### config.mk
export PLATFORM = ihp-sg13g2
export DESIGN_NAME = jtag_host_flat
export DESIGN_NICKNAME = d
export VERILOG_FILES = /design/src/rtl/jtag_host_pkg.sv /design/src/rtl/jtag_host_if.sv /design/src/rtl/jtag_host_tckgen.sv /design/src/rtl/jtag_host.sv /design/src/flat_wrapper.sv
export SDC_FILE = /design/constraint.sdc
export NUM_CORES = 1
export LEC_CHECK = 0
export ABC_AREA = 1
export CAP_MARGIN = 20
export CELL_PAD_IN_SITES_DETAIL_PLACEMENT = 0
export CELL_PAD_IN_SITES_GLOBAL_PLACEMENT = 1
export CORE_UTILIZATION = 35
export CTS_CLUSTER_DIAMETER = 30
export DETAILED_ROUTE_END_ITERATION = 6
export DONT_BUFFER_PORTS = 1
export HOLD_SLACK_MARGIN = 0.1
export PLACE_DENSITY_LB_ADDON = 0.1
export SYNTH_ARGS = -nofsm -noshare
export SYNTH_HDL_FRONTEND = slang
export SYNTH_SLANG_ARGS = --single-unit
### constraint.sdc
create_clock -name jhost_clk -period 1.96 [get_ports jhost_clk]
set_input_delay 0.392 -clock jhost_clk [delete_from_list [all_inputs] [get_ports jhost_clk]]
set_output_delay 0.392 -clock jhost_clk [all_outputs]
set_load 0.01 [all_outputs]
### src/rtl/jtag_host_pkg.sv
// jhost_pkg: shared opcodes, FSM states and TMS walk tables for the JTAG host.
package jhost_pkg;

    typedef enum logic [1:0] {
        OP_TAP_RESET = 2'b00,
        OP_SHIFT_IR  = 2'b01,
        OP_SHIFT_DR  = 2'b10,
        OP_RSVD      = 2'b11
    } jhost_op_e;

    typedef enum logic [2:0] {
        ST_IDLE,
        ST_PRE,
        ST_SHIFT,
        ST_POST,
        ST_DONE
    } jhost_state_e;

    // Prefix walks from Run-Test/Idle (or any state, for reset), LSB is sent first.
    localparam int         PRE_LEN_DR    = 3;
    localparam int         PRE_LEN_IR    = 4;
    localparam int         PRE_LEN_RESET = 6;
    localparam logic [2:0] PRE_TMS_DR    = 3'b001;
    localparam logic [3:0] PRE_TMS_IR    = 4'b0011;
    localparam logic [5:0] PRE_TMS_RESET = 6'b011111;

    // Exit1 -> Update -> Run-Test/Idle takes two TCKs after the last shift bit.
    localparam int         POST_LEN      = 2;

    function automatic logic [2:0] pre_last(input jhost_op_e op);
        case (op)
            OP_SHIFT_DR: return 3'(PRE_LEN_DR - 1);
            OP_SHIFT_IR: return 3'(PRE_LEN_IR - 1);
            default:     return 3'(PRE_LEN_RESET - 1);
        endcase
    endfunction

    function automatic logic pre_tms(input jhost_op_e op, input logic [2:0] idx);
        logic [7:0] pat;
        case (op)
            OP_SHIFT_DR: pat = {5'b00000, PRE_TMS_DR};
            OP_SHIFT_IR: pat = {4'b0000, PRE_TMS_IR};
            default:     pat = {2'b00, PRE_TMS_RESET};
        endcase
        return pat[idx];
    endfunction

endpackage

### src/rtl/jtag_host_if.sv
// jtag_host_if: command/response handshake plus the four JTAG pins of the host.
interface jtag_host_if #(
    parameter int MAX_LEN = 16,
    parameter int LEN_W   = $clog2(MAX_LEN + 1)
);
    logic               jhost_cmdValid_i;
    logic               jhost_cmdReady_o;
    logic [1:0]         jhost_cmdOp_i;
    logic [LEN_W-1:0]   jhost_cmdLen_i;
    logic [MAX_LEN-1:0] jhost_cmdData_i;
    logic               jhost_rspValid_o;
    logic [MAX_LEN-1:0] jhost_rspData_o;
    logic               jhost_busy_o;
    logic               jhost_tck_o;
    logic               jhost_tms_o;
    logic               jhost_tdi_o;
    logic               jhost_tdo_i;

    modport slave (
        input  jhost_cmdValid_i, jhost_cmdOp_i, jhost_cmdLen_i, jhost_cmdData_i, jhost_tdo_i,
        output jhost_cmdReady_o, jhost_rspValid_o, jhost_rspData_o, jhost_busy_o,
               jhost_tck_o, jhost_tms_o, jhost_tdi_o
    );

    modport master (
        output jhost_cmdValid_i, jhost_cmdOp_i, jhost_cmdLen_i, jhost_cmdData_i, jhost_tdo_i,
        input  jhost_cmdReady_o, jhost_rspValid_o, jhost_rspData_o, jhost_busy_o,
               jhost_tck_o, jhost_tms_o, jhost_tdi_o
    );
endinterface

### src/rtl/jtag_host_tckgen.sv
// jhost_tckgen: divides clk into TCK (low phase first) and flags the edges that
// will raise and lower TCK so the FSM can sample TDO and advance TMS/TDI.
module jhost_tckgen #(
    parameter int CLK_DIV = 4
) (
    input  logic clk,
    input  logic rstn,
    input  logic en,
    output logic tck_o,
    output logic fall_strobe_o,
    output logic rise_strobe_o
);
    localparam int CNT_W = (CLK_DIV > 1) ? $clog2(CLK_DIV) : 1;

    logic [CNT_W-1:0] cnt_q, cnt_d;
    logic             tck_q, tck_d;
    logic             phase_end;

    // Count out each half period; disabling parks TCK low with the counter cleared.
    always_comb begin
        phase_end = en && (cnt_q == CNT_W'(CLK_DIV - 1));
        cnt_d     = '0;
        tck_d     = 1'b0;
        if (en) begin
            if (phase_end) begin
                cnt_d = '0;
                tck_d = ~tck_q;
            end else begin
                cnt_d = cnt_q + CNT_W'(1);
                tck_d = tck_q;
            end
        end
    end

    // Divider state register.
    always_ff @(posedge clk) begin
        if (!rstn) begin
            cnt_q <= '0;
            tck_q <= 1'b0;
        end else begin
            cnt_q <= cnt_d;
            tck_q <= tck_d;
        end
    end

    assign tck_o         = tck_q;
    assign rise_strobe_o = phase_end && !tck_q;
    assign fall_strobe_o = phase_end && tck_q;

endmodule

### src/rtl/jtag_host.sv
// jtag_host: JTAG initiator. Takes TAP_RESET/SHIFT_IR/SHIFT_DR commands, walks the
// TAP from Run-Test/Idle through the shift and back, and returns captured TDO bits.
module jtag_host
    import jhost_pkg::*;
#(
    parameter int CLK_DIV = 4,
    parameter int MAX_LEN = 16,
    parameter int LEN_W   = $clog2(MAX_LEN + 1)
) (
    input logic        jhost_clk,
    input logic        jhost_rstn,
    jtag_host_if.slave bus
);
    localparam int IDX_W = (LEN_W > 3) ? LEN_W : 3;
    localparam int SEL_W = $clog2(MAX_LEN);

    jhost_state_e       state_q, state_d;
    jhost_op_e          op_q, op_d;
    logic [LEN_W-1:0]   last_q, last_d;
    logic [MAX_LEN-1:0] data_q, data_d;
    logic [MAX_LEN-1:0] cap_q, cap_d;
    logic [MAX_LEN-1:0] rsp_data_q, rsp_data_d;
    logic [IDX_W-1:0]   idx_q, idx_d;
    logic               tms_q, tms_d;
    logic               tdi_q, tdi_d;
    logic               ready_q;
    logic               tck, fall_stb, rise_stb, tck_en, cmd_ready, accept;

    function automatic logic [LEN_W-1:0] eff_last(input logic [LEN_W-1:0] len);
        if (len == '0)                   return '0;
        else if (len > LEN_W'(MAX_LEN))  return LEN_W'(MAX_LEN - 1);
        else                             return len - LEN_W'(1);
    endfunction

    assign tck_en    = (state_q == ST_PRE) || (state_q == ST_SHIFT) || (state_q == ST_POST);
    assign cmd_ready = ready_q && ((state_q == ST_IDLE) || (state_q == ST_DONE));
    assign accept    = cmd_ready && bus.jhost_cmdValid_i;

    jhost_tckgen #(.CLK_DIV(CLK_DIV)) u_tckgen (
        .clk           (jhost_clk),
        .rstn          (jhost_rstn),
        .en            (tck_en),
        .tck_o         (tck),
        .fall_strobe_o (fall_stb),
        .rise_strobe_o (rise_stb)
    );

    // Walk the phases one TCK at a time, capture TDO on rising TCK, and line up
    // TMS/TDI for the next period whenever a new low phase is about to start.
    always_comb begin
        state_d    = state_q;
        op_d       = op_q;
        last_d     = last_q;
        data_d     = data_q;
        cap_d      = cap_q;
        rsp_data_d = rsp_data_q;
        idx_d      = idx_q;
        tms_d      = tms_q;
        tdi_d      = tdi_q;

        case (state_q)
            ST_PRE: begin
                if (fall_stb) begin
                    if (idx_q == IDX_W'(pre_last(op_q))) begin
                        state_d = (op_q == OP_TAP_RESET) ? ST_DONE : ST_SHIFT;
                        idx_d   = '0;
                    end else begin
                        idx_d = idx_q + IDX_W'(1);
                    end
                end
            end
            ST_SHIFT: begin
                if (rise_stb) begin
                    cap_d[idx_q[SEL_W-1:0]] = bus.jhost_tdo_i;
                end
                if (fall_stb) begin
                    if (idx_q == IDX_W'(last_q)) begin
                        state_d = ST_POST;
                        idx_d   = '0;
                    end else begin
                        idx_d = idx_q + IDX_W'(1);
                    end
                end
            end
            ST_POST: begin
                if (fall_stb) begin
                    if (idx_q == IDX_W'(POST_LEN - 1)) begin
                        state_d = ST_DONE;
                    end else begin
                        idx_d = idx_q + IDX_W'(1);
                    end
                end
            end
            ST_DONE: state_d = ST_IDLE;
            default: state_d = ST_IDLE;
        endcase

        if (accept) begin
            op_d    = jhost_op_e'(bus.jhost_cmdOp_i);
            last_d  = eff_last(bus.jhost_cmdLen_i);
            data_d  = bus.jhost_cmdData_i;
            cap_d   = '0;
            idx_d   = '0;
            state_d = (jhost_op_e'(bus.jhost_cmdOp_i) == OP_RSVD) ? ST_DONE : ST_PRE;
        end

        if (state_d == ST_DONE) begin
            rsp_data_d = cap_d;
        end

        if (accept || fall_stb) begin
            case (state_d)
                ST_PRE: begin
                    tms_d = pre_tms(op_d, idx_d[2:0]);
                    tdi_d = 1'b0;
                end
                ST_SHIFT: begin
                    tms_d = (idx_d == IDX_W'(last_d));
                    tdi_d = data_d[idx_d[SEL_W-1:0]];
                end
                ST_POST: begin
                    tms_d = (idx_d == '0);
                    tdi_d = 1'b0;
                end
                default: begin
                    tms_d = 1'b0;
                    tdi_d = 1'b0;
                end
            endcase
        end
    end

    // Command and pin state; reset parks the TAP pins with TMS high.
    always_ff @(posedge jhost_clk) begin
        if (!jhost_rstn) begin
            state_q    <= ST_IDLE;
            op_q       <= OP_TAP_RESET;
            last_q     <= '0;
            data_q     <= '0;
            cap_q      <= '0;
            rsp_data_q <= '0;
            idx_q      <= '0;
            tms_q      <= 1'b1;
            tdi_q      <= 1'b0;
            ready_q    <= 1'b0;
        end else begin
            state_q    <= state_d;
            op_q       <= op_d;
            last_q     <= last_d;
            data_q     <= data_d;
            cap_q      <= cap_d;
            rsp_data_q <= rsp_data_d;
            idx_q      <= idx_d;
            tms_q      <= tms_d;
            tdi_q      <= tdi_d;
            ready_q    <= 1'b1;
        end
    end

    assign bus.jhost_cmdReady_o = cmd_ready;
    assign bus.jhost_busy_o     = tck_en;
    assign bus.jhost_rspValid_o = (state_q == ST_DONE);
    assign bus.jhost_rspData_o  = rsp_data_q;
    assign bus.jhost_tck_o      = tck;
    assign bus.jhost_tms_o      = tms_q;
    assign bus.jhost_tdi_o      = tdi_q;

endmodule
### src/flat_wrapper.sv
// flat-port wrapper written by rule: the top's interface ports become plain ports
module jtag_host_flat import jhost_pkg::*;
#(
    parameter int CLK_DIV = 4,
    parameter int MAX_LEN = 16,
    parameter int LEN_W   = $clog2(MAX_LEN + 1)
)
  (jhost_clk, jhost_rstn, bus_jhost_cmdValid_i, bus_jhost_cmdOp_i, bus_jhost_cmdLen_i, bus_jhost_cmdData_i, bus_jhost_tdo_i, bus_jhost_cmdReady_o, bus_jhost_rspValid_o, bus_jhost_rspData_o, bus_jhost_busy_o, bus_jhost_tck_o, bus_jhost_tms_o, bus_jhost_tdi_o);
  jtag_host_if #(.MAX_LEN(MAX_LEN), .LEN_W(LEN_W)) bus_i ();
  input logic jhost_clk;
  input logic jhost_rstn;
  input wire logic [$bits(bus_i.jhost_cmdValid_i)-1:0] bus_jhost_cmdValid_i;
  input wire logic [$bits(bus_i.jhost_cmdOp_i)-1:0] bus_jhost_cmdOp_i;
  input wire logic [$bits(bus_i.jhost_cmdLen_i)-1:0] bus_jhost_cmdLen_i;
  input wire logic [$bits(bus_i.jhost_cmdData_i)-1:0] bus_jhost_cmdData_i;
  input wire logic [$bits(bus_i.jhost_tdo_i)-1:0] bus_jhost_tdo_i;
  output wire logic [$bits(bus_i.jhost_cmdReady_o)-1:0] bus_jhost_cmdReady_o;
  output wire logic [$bits(bus_i.jhost_rspValid_o)-1:0] bus_jhost_rspValid_o;
  output wire logic [$bits(bus_i.jhost_rspData_o)-1:0] bus_jhost_rspData_o;
  output wire logic [$bits(bus_i.jhost_busy_o)-1:0] bus_jhost_busy_o;
  output wire logic [$bits(bus_i.jhost_tck_o)-1:0] bus_jhost_tck_o;
  output wire logic [$bits(bus_i.jhost_tms_o)-1:0] bus_jhost_tms_o;
  output wire logic [$bits(bus_i.jhost_tdi_o)-1:0] bus_jhost_tdi_o;
  assign bus_i.jhost_cmdValid_i = bus_jhost_cmdValid_i;
  assign bus_i.jhost_cmdOp_i = bus_jhost_cmdOp_i;
  assign bus_i.jhost_cmdLen_i = bus_jhost_cmdLen_i;
  assign bus_i.jhost_cmdData_i = bus_jhost_cmdData_i;
  assign bus_i.jhost_tdo_i = bus_jhost_tdo_i;
  assign bus_jhost_cmdReady_o = bus_i.jhost_cmdReady_o;
  assign bus_jhost_rspValid_o = bus_i.jhost_rspValid_o;
  assign bus_jhost_rspData_o = bus_i.jhost_rspData_o;
  assign bus_jhost_busy_o = bus_i.jhost_busy_o;
  assign bus_jhost_tck_o = bus_i.jhost_tck_o;
  assign bus_jhost_tms_o = bus_i.jhost_tms_o;
  assign bus_jhost_tdi_o = bus_i.jhost_tdi_o;
  jtag_host #(.CLK_DIV(CLK_DIV), .MAX_LEN(MAX_LEN), .LEN_W(LEN_W)) u_core (.jhost_clk(jhost_clk), .jhost_rstn(jhost_rstn), .bus(bus_i));
endmodule
==> results of run 1 <==
## power groups by stage
stage	registers (mW)	clock network, mW	logic, mW
2_1_floorplan	1.99	0	0.152
3_3_place_gp	1.99	0	0.192
3_5_place_dp	2.00	0	0.194
4_1_cts	1.98	1.79	0.195
5_1_grt	1.98	1.84	0.229
6_report	1.98	1.76	0.199
## cell usage after synthesis, drive strengths merged
cell | number | area [µm²]
a21o | 1 | 12.7
a21oi | 48 | 457
a22oi | 4 | 43.4
and2 | 3 | 27.2
and3 | 1 | 12.7
buf | 25 | 272
dfrbpq | 69 | 3380
inv | 43 | 256
nand2 | 59 | 454
nand2b | 29 | 263
nand3 | 26 | 236
nand3b | 12 | 152
nand4 | 2 | 21.8
nor2 | 89 | 657
nor2b | 5 | 45.4
nor3 | 18 | 200
o21ai | 47 | 426
tiehi | 1 | 7.26
xnor2 | 6 | 87.1
xor2 | 3 | 43.5
## cells in the final DEF, fill, tap and decap left out, drive strengths merged
cell / Yosys / routed
xor2: 3 / 3
nand4: 2 / 2
nand2: 59 / 59
and2: 3 / 3
buf: 25 / 62
nor2: 89 / 89
nor3: 18 / 18
nand2b: 29 / 29
nand3: 26 / 26
and3: 1 / 1
dfrbpq: 69 / 69
tiehi: 1 / 69
xnor2: 6 / 6
a21o: 1 / 1
nor2b: 5 / 5
a22oi: 4 / 4
o21ai: 47 / 47
inv: 43 / 54
a21oi: 48 / 48
nand3b: 12 / 12
## layer usage
layer | part of all wire | track usage | vias to the layer above
Metal1 | - | - | 1805
Metal2 | 0.49 | 0.144 | 1424
Metal3 | 0.50 | 0.118 | 12
Metal4 | 0.0033 | 0 | 0
Metal5 | 0 | 0 | -
## path summary, 6_finish.rpt
check                      startpoint                  endpoint  slack [ns]  cells after the start
max reg2reg           u_core.idx_q[3]    u_core.bus.jhost_tms_o        0.21                     14
max                   u_core.idx_q[3]    u_core.bus.jhost_tms_o        0.21                     14
min reg2reg  u_core.u_tckgen.cnt_q[0]  u_core.u_tckgen.cnt_q[0]        0.26                      1
min                        jhost_rstn            u_core.ready_q        0.13                      0
## logic make-up (layout without fill, tap and decap cells)
group | count (synthesis) | count (layout) | share of synthesized area
XOR/XNOR | 9 | 9 | 0.0185
flip-flops | 69 | 69 | 0.479
other | 1 | 69 | 0.00103
AO/OA/AOI/OAI | 100 | 100 | 0.133
buffers and inverters | 68 | 116 | 0.0748
AND/OR/NAND/NOR | 244 | 244 | 0.293
## sequential cells by signal, indices dropped and copies added (netlist names)
signal                      flops
u_core.last_q                   5
u_core.bus.jhost_rspData_o     16
u_core.op_q                     2
u_core.cap_q                   16
u_core.bus.jhost_tdi_o          1
u_core.state_q                  3
u_core.data_q                  16
u_core.idx_q                    5
u_core.u_tckgen.cnt_q           2
u_core.ready_q                  1
u_core.bus.jhost_tms_o          1
u_core.u_tckgen.tck_o           1
## worst max-delay path, stage by stage (launching register included)
cell and delay [ns]:
dfrbpq_1 0.26, nor2_2 0.16, inv_1 0.13, nor3_2 0.14, inv_1 0.06, a21oi_2 0.08, nor2b_1 0.05, nor2_1 0.13
nand3_1 0.16, buf_2 0.12, nor2_1 0.07, nand4_1 0.12, nand2_1 0.06, nand2b_1 0.05, nand2_1 0.03
## cell type report
cell class	count	area, µm²	area share
clock inverters	11	59.9	0.00708
tie cells	69	501	0.0592
multi-input cells	353	3150	0.372
repair buffers	45	359	0.0425
inverters	43	258	0.0305
clock buffers	17	749	0.0886
flip-flops and latches	69	3380	0.400
## what timing repair did
item | 4_1_cts | 5_1_grt
resized for setup | 0 | 5
setup buffers | 0 | 4
endpoints found under the setup margin | 0 | 2
endpoints found under the hold margin | 0 | 0
==> out/metrics.cfg, run 1 <==
[power]
p_int_mw=3.27
power.density_nw_per_um2=466
vdd_drop_max_mv=6.96
pwr-share-clk=0.447
seq_power_share=0.502
leakagePower_nw=746
p_total_mw=3.94
comb_power_share=0.051
p_sw_frac=0.169
switchingPower_mw=0.666

[synthesis]
ys_seq_area_frac=0.479
yosysWarnings=1
ys_ff_latch=69
synth_area_um2=7050
syn_inst=491
synth_area_per_cell_um2=14.4
post_synth_num_cell_types=30

[placement]
numPortBuffers=0
pre_cts_ws_ns=0.112
dpl.hpwl_mm=11.5
gp_congestion=0.485
dpl.cell_count=575
place_area_um2=7600

[sta]
finalCritPeriodShare=0.891
fin_hold_ws_ns=0.129
slew_headroom=0.884
fmax_ghz=0.572
setup_viol=0
final-hold-violation-count=0
drv_fanout=1
setup_slack_ns=0.213
drv_slew=0
worstMarginPinSlew_ns=0.292
min_period_ns=1.75
setup-tns-final_ns=0
skew_ns=0.0118

[worst_setup_path]
required_ns=2.14
start_kind=register
critPathArrivalTime_ns=1.92
cp_max_fo=7
critPathKind=register to register
endpoint_kind=register

[cts]
holdBufCountCts=0
cts_buffer_depth=2
path_clk_slew_ns=0.03
numCtsBuffers=17
clk_latency_ns=0.30
cts.htree.levels=4
cts_root_buffer=buf_8
cts_tree=done
cts.sink_count=69

[global_routing]
overflow=0
grt_pass1_vias=3476
grt_util_all_layers=0.0653
antenna_found_initial=0
grt_pass1_wl_mm=22.5
grt_start_max_net_pins=20

[route]
antenna_left=0
drt-initial-drc-count=96
wl_metal2_mm=7.11
vias_per_cell=5.34
route.detailed.drc=0
vias=3241
wire_per_inst_um=23.7
dr_wl_metal3_mm=7.24
dr_wl_metal4_um=48
totalWireLength_mm=14.4
dr.pass1.iters=4

[die]
pin_count=49
initial_core_util=0.356
tap_cells=0
core_um2=19800
dieHeight_um=177
dieArea_um2=31300
die_x_um=177
row_count=37

[layout]
drive_gt1_frac=0.0857
finalNonFillerCells=607
syn_to_final_growth_pct=19.9
design_area_um2=8460
layout.nets=625
antennaDiodeCount=0
utilization=0.427
fill_cells=1245

[job]
maxCapViolations=0

[min_path]
worstHoldPathType=primary input to register

[status]
violations=fanout limit
status=complete, but fails checks

Power figures use the tool's default switching activity.
==> inputs of run 2 (changes only) <==
--- a/config.mk
+++ b/config.mk
@@ -17,4 +17,5 @@
 export PLACE_DENSITY_LB_ADDON = 0.1
 export SYNTH_ARGS = -nofsm -noshare
 export SYNTH_HDL_FRONTEND = slang
+export SYNTH_HIERARCHICAL = 1
 export SYNTH_SLANG_ARGS = --single-unit
==> out/metrics.cfg, run 2 <==
[status]
status=complete, but fails checks
violations=fanout limit

[synthesis]
synth_ff_type=dfrbpq_1
yosysWarnings=5
ys_ff_latch=69
ys_top_cells_by_count=73 x nor2_1, 69 x dfrbpq_1, 54 x nand2_1, 49 x a21oi_1, 41 x o21ai_1
synth_area_um2=7280
ys_top_cells_by_area=dfrbpq_1 46%, nor2_1 7.3%, a21oi_1 6.1%, nand2_1 5.4%, o21ai_1 5.1%
synth_top_cell_area_share=0.464
synth_area_per_cell_um2=14.5
post_synth_num_cell_types=31
syn_inst=503
ys_seq_area_frac=0.464
synth_top_area_cell=dfrbpq_1
synth.most_common_cell=nor2_1

[cts]
path_clk_slew_ns=0.03
cts.htree.levels=4
cts_root_buffer=buf_8
cts.sink_count=69
numCtsBuffers=17
clk_latency_ns=0.30
cts_tree=done
cts_buffer_depth=2

[placement]
dpl.hpwl_mm=11.3
place_area_um2=7760
numPortBuffers=0
pre_cts_ws_ns=0.0408
gp_congestion=0.482

[sta]
setup_slack_ns=0.175
drv_slew=0
slew_headroom=0.881
finalCritPeriodShare=0.911
setup-tns-final_ns=0
fin_hold_ws_ns=0.189
skew_ns=0.00610
drv_fanout=1
worstMarginPinSlew_ns=0.299
fmax_ghz=0.560
min_period_ns=1.79
final-hold-violation-count=0
setup_viol=0

[layout]
layout_commonest_cell=nor2_1
antennaDiodeCount=0
mostFrequentLayoutCells=72 x nor2_1, 69 x tiehi, 67 x dfrbpq_1, 54 x nand2_1, 48 x inv_1
fill_cells=1271
layout.nets=639
syn_to_final_growth_pct=18.8
drive_gt1_frac=0.129
design_area_um2=8650

[power]
p_total_mw=3.93
power.density_nw_per_um2=454
leakagePower_nw=753
vdd_drop_max_mv=9.73

[die]
pin_count=49
row_count=37
die_x_um=179
dieArea_um2=32100
dieHeight_um=179
core_um2=20100
initial_core_util=0.363
tap_cells=0

[route]
vias_per_cell=5.39
route.detailed.drc=0
dr.pass1.iters=4
totalWireLength_mm=14.3
drt-initial-drc-count=147
vias=3348
wire_per_inst_um=23.1
antenna_left=0

[global_routing]
grt.busiest_layer=Metal2
grt_util_all_layers=0.0639
grt_pass1_vias=3490
overflow=0
metal2_usage=0.144
metal4_usage=0
grt_pass1_wl_mm=22.5
antenna_found_initial=0
grt_start_max_net_pins=24
use_metal3=0.114

[worst_setup_path]
startpoint=u_core/state_q[0]
start_kind=register
cp_max_fo=8
endpoint_kind=register
critPathKind=register to register
critPathArrivalTime_ns=1.95
r2r_start=u_core/state_q[0]
required_ns=2.13

[job]
maxCapViolations=0

[min_path]
hold_start=jhost_rstn
worstHoldPathType=primary input to register

## run 2: cell count changes after synthesis, moves of 5 or more
cell      delta
a21oi_1      +5
and2_1       +5
nand2_2     +15
nand2b_1     -7
nand3b_1     -5
nor2_1      -13
nor2_2       +6
o21ai_1      -6
## run 2: timing repair
action | in CTS | in global routing
hold buffers | 0 | 1
resized for setup | 0 | 8
hold endpoints to repair | 0 | 1
setup buffers | 0 | 5
endpoints found under the setup margin | 0 | 2
## run 2: stage by stage
stage,std cells,util
global placement,587,0.387
finish,621,0.431
floorplan,570,-
global route,621,0.431
detailed placement,587,0.387
CTS,615,0.427
## run 2: final timing paths
path              cells after the start  slack, ns                       end
hold reg to reg                       1       0.28  u_core/u_tckgen/cnt_q[0]
hold / removal                        1       0.19           u_core/cap_q[2]
setup / recovery                     17       0.17    u_core/bus.jhost_tdi_o
setup reg to reg                     17       0.17    u_core/bus.jhost_tdi_o
## run 2: report_power, final
group	internal, mW	switching (mW)
sequential	1.96	0.0173
clock	1.24	0.518
combinational	0.0704	0.123
total	3.27	0.659
## run 2: kinds of logic (layout without fill, tap and decap cells)
family | count (synthesis) | in the layout | share of synthesized area
AOI/OAI and AO/OA | 99 | 99 | 0.129
xor gates and xnor gates | 11 | 11 | 0.0219
buffers and inverters | 68 | 119 | 0.0803
DFF | 69 | 69 | 0.464
other | 2 | 69 | 0.00199
and+or+nand+nor | 254 | 254 | 0.303
## run 2: layout make-up
class | instances | area (µm²) | share of cell area
clock buffer | 17 | 749 | 0.0867
multi-input combinational | 364 | 3320 | 0.384
inverter | 42 | 241 | 0.0279
tie | 69 | 501 | 0.0579
timing repair buffer | 49 | 394 | 0.0455
sequential | 69 | 3380 | 0.391
clock inverter | 11 | 59.9 | 0.00693
## run 2: layer usage
layer	vias up	wire [µm]
Metal5	-	0
Metal1	1853	-
Metal2	1461	7160
Metal3	34	6950
Metal4	0	208
## run 2: worst max-delay path, stage by stage, from the launching register on
cell	delay [ns]
dfrbpq_1	0.19
nor2_2	0.05
nor2_2	0.05
inv_1	0.05
nor3_2	0.10
inv_2	0.06
nor3_2	0.13
nand3_1	0.16
nand2b_1	0.15
nand3_1	0.10
buf_2	0.13
buf_1	0.10
nand2b_1	0.06
o21ai_1	0.05
o21ai_1	0.08
a21oi_2	0.08
nand2_1	0.07
a21oi_2	0.06
==> inputs of run 3 (changes only) <==
--- a/config.mk
+++ b/config.mk
@@ -7,8 +7,8 @@
 export LEC_CHECK = 0
 export ABC_AREA = 1
 export CAP_MARGIN = 20
-export CELL_PAD_IN_SITES_DETAIL_PLACEMENT = 0
-export CELL_PAD_IN_SITES_GLOBAL_PLACEMENT = 1
+export CELL_PAD_IN_SITES_DETAIL_PLACEMENT = 1
+export CELL_PAD_IN_SITES_GLOBAL_PLACEMENT = 2
 export CORE_UTILIZATION = 35
 export CTS_CLUSTER_DIAMETER = 30
 export DETAILED_ROUTE_END_ITERATION = 6
@@ -17,5 +17,4 @@
 export PLACE_DENSITY_LB_ADDON = 0.1
 export SYNTH_ARGS = -nofsm -noshare
 export SYNTH_HDL_FRONTEND = slang
-export SYNTH_HIERARCHICAL = 1
 export SYNTH_SLANG_ARGS = --single-unit
==> out/metrics.cfg, run 3 (synthesized netlist as in run 1, its figures left out) <==
[layout]
syn_to_final_growth_pct=20.1
mostFrequentLayoutCells=86 x nor2_1, 69 x tiehi, 68 x dfrbpq_1, 50 x nand2_1, 48 x inv_1
design_area_um2=8480
finalNonFillerCells=610
utilization=0.428
drive_gt1_frac=0.0852
layout_commonest_cell=nor2_1
antennaDiodeCount=0
layout.nets=628

[sta]
setup_slack_ns=0.159
skew_ns=0.00488
finalCritPeriodShare=0.919
final-hold-violation-count=0
drv_fanout=1
worstMarginPinSlew_ns=0.367
min_period_ns=1.80
setup_viol=0
setup-tns-final_ns=0
fin_hold_ws_ns=0.128
drv_slew=0
slew_headroom=0.854
fmax_ghz=0.555

[die]
core_um2=19800
pin_count=49
tap_cells=0
initial_core_util=0.356
row_count=37
dieArea_um2=31300
die_x_um=177
dieHeight_um=177

[placement]
dpl.hpwl_mm=11.9
pre_cts_ws_ns=0.0465
place_area_um2=7570
gp_congestion=0.503
dpl.cell_count=574
numPortBuffers=0

[global_routing]
overflow=0
grt_start_max_net_pins=20
grt_pass1_vias=3650
grt_pass1_wl_mm=23.8
grt_util_all_layers=0.0688
antenna_found_initial=0

[power]
p_int_mw=3.27
seq_power_share=0.502
power.density_nw_per_um2=465
comb_power_share=0.052
pwr-share-clk=0.446
switchingPower_mw=0.668
leakagePower_nw=691
vdd_drop_max_mv=10.9
p_total_mw=3.94
p_sw_frac=0.170

[cts]
holdBufCountCts=0
clk_latency_ns=0.30
numCtsBuffers=17
cts_root_buffer=buf_8
cts_buffer_depth=2
path_clk_slew_ns=0.03
cts.htree.levels=4
cts.sink_count=69
cts_tree=done

[worst_setup_path]
critPathSlowestCell=dfrbpq_2
endpoint_kind=register
critPathArrivalTime_ns=1.98
cp_num_buf_inv=5
slowest_delay_ns=0.23
start_kind=register
required_ns=2.14
worst_path_most_repeated_cell=nor2_1
crit_chain=inv_2 -> nor2_1 -> inv_2 -> nor3_2 -> buf_1 -> inv_1 -> a21oi_2 -> nor2b_1 -> nor2_1 -> nand3_1 -> buf_4 -> nor2_1 -> nand4_1 -> nand2_1 -> nand2b_1 -> nand2_1
critPathKind=register to register
cp_top_family=simple AND/OR/NAND/NOR gates
cp_max_fo=7

[route]
antenna_left=0
wire_per_inst_um=25.0
route.detailed.drc=0
vias_per_cell=5.45
drt-initial-drc-count=115
totalWireLength_mm=15.2
vias=3322
dr.pass1.iters=4

[status]
status=complete, but fails checks
violations=fanout limit

[job]
maxCapViolations=0

[min_path]
worstHoldPathType=primary input to register

==> run 3: path summary, 6_finish.rpt <==
check	cells after the start	from	slack [ns]	end
max	16	u_core.idx_q[0]	0.16	u_core.bus.jhost_tms_o
min	0	jhost_rstn	0.13	u_core.ready_q
max reg2reg	16	u_core.idx_q[0]	0.16	u_core.bus.jhost_tms_o
min reg2reg	1	u_core.u_tckgen.cnt_q[0]	0.27	u_core.u_tckgen.cnt_q[0]
==> run 3: timing repair <==
| item | in CTS | in global routing |
|---|---|---|
| gates resized for setup | 0 | 6 |
| setup endpoints to repair | 0 | 11 |
| setup buffers | 0 | 8 |
==> run 3: cell type report <==
type,instances,area (µm²)
clock buffers,17,749
fillers,1448,11300
multi-input cells,353,3150
clock inverters,11,59.9
flip-flops and latches,69,3380
repair buffers,48,377
inverters,43,259
tie cells,69,501
==> run 3: worst register-to-register path, stage by stage (launching register included) <==
cell and delay (ns):
dfrbpq_2 0.23, inv_2 0.08, nor2_1 0.12, inv_2 0.07, nor3_2 0.13, buf_1 0.10
inv_1 0.04, a21oi_2 0.08, nor2b_1 0.05, nor2_1 0.14, nand3_1 0.13, buf_4 0.11
nor2_1 0.08, nand4_1 0.16, nand2_1 0.08, nand2b_1 0.06, nand2_1 0.03
==> run 3: power by group through the flow <==
stage          clock network, mW  registers, mW  logic, mW
2_1_floorplan                  0           1.99      0.152
4_1_cts                     1.80           1.98      0.197
5_1_grt                     1.86           1.98      0.234
3_3_place_gp                   0           1.99      0.194
3_5_place_dp                   0           2.00      0.196
6_report                    1.76           1.98      0.203
==> run 3: per-layer routing <==
layer | global-route usage | vias to the layer above | wire length, µm | share of wire
Metal1 | - | 1816 | - | -
Metal2 | 0.159 | 1495 | 7710 | 0.51
Metal3 | 0.120 | 11 | 7500 | 0.49
Metal4 | 0 | 0 | 39 | 0.0026
Metal5 | 0 | - | 0 | 0
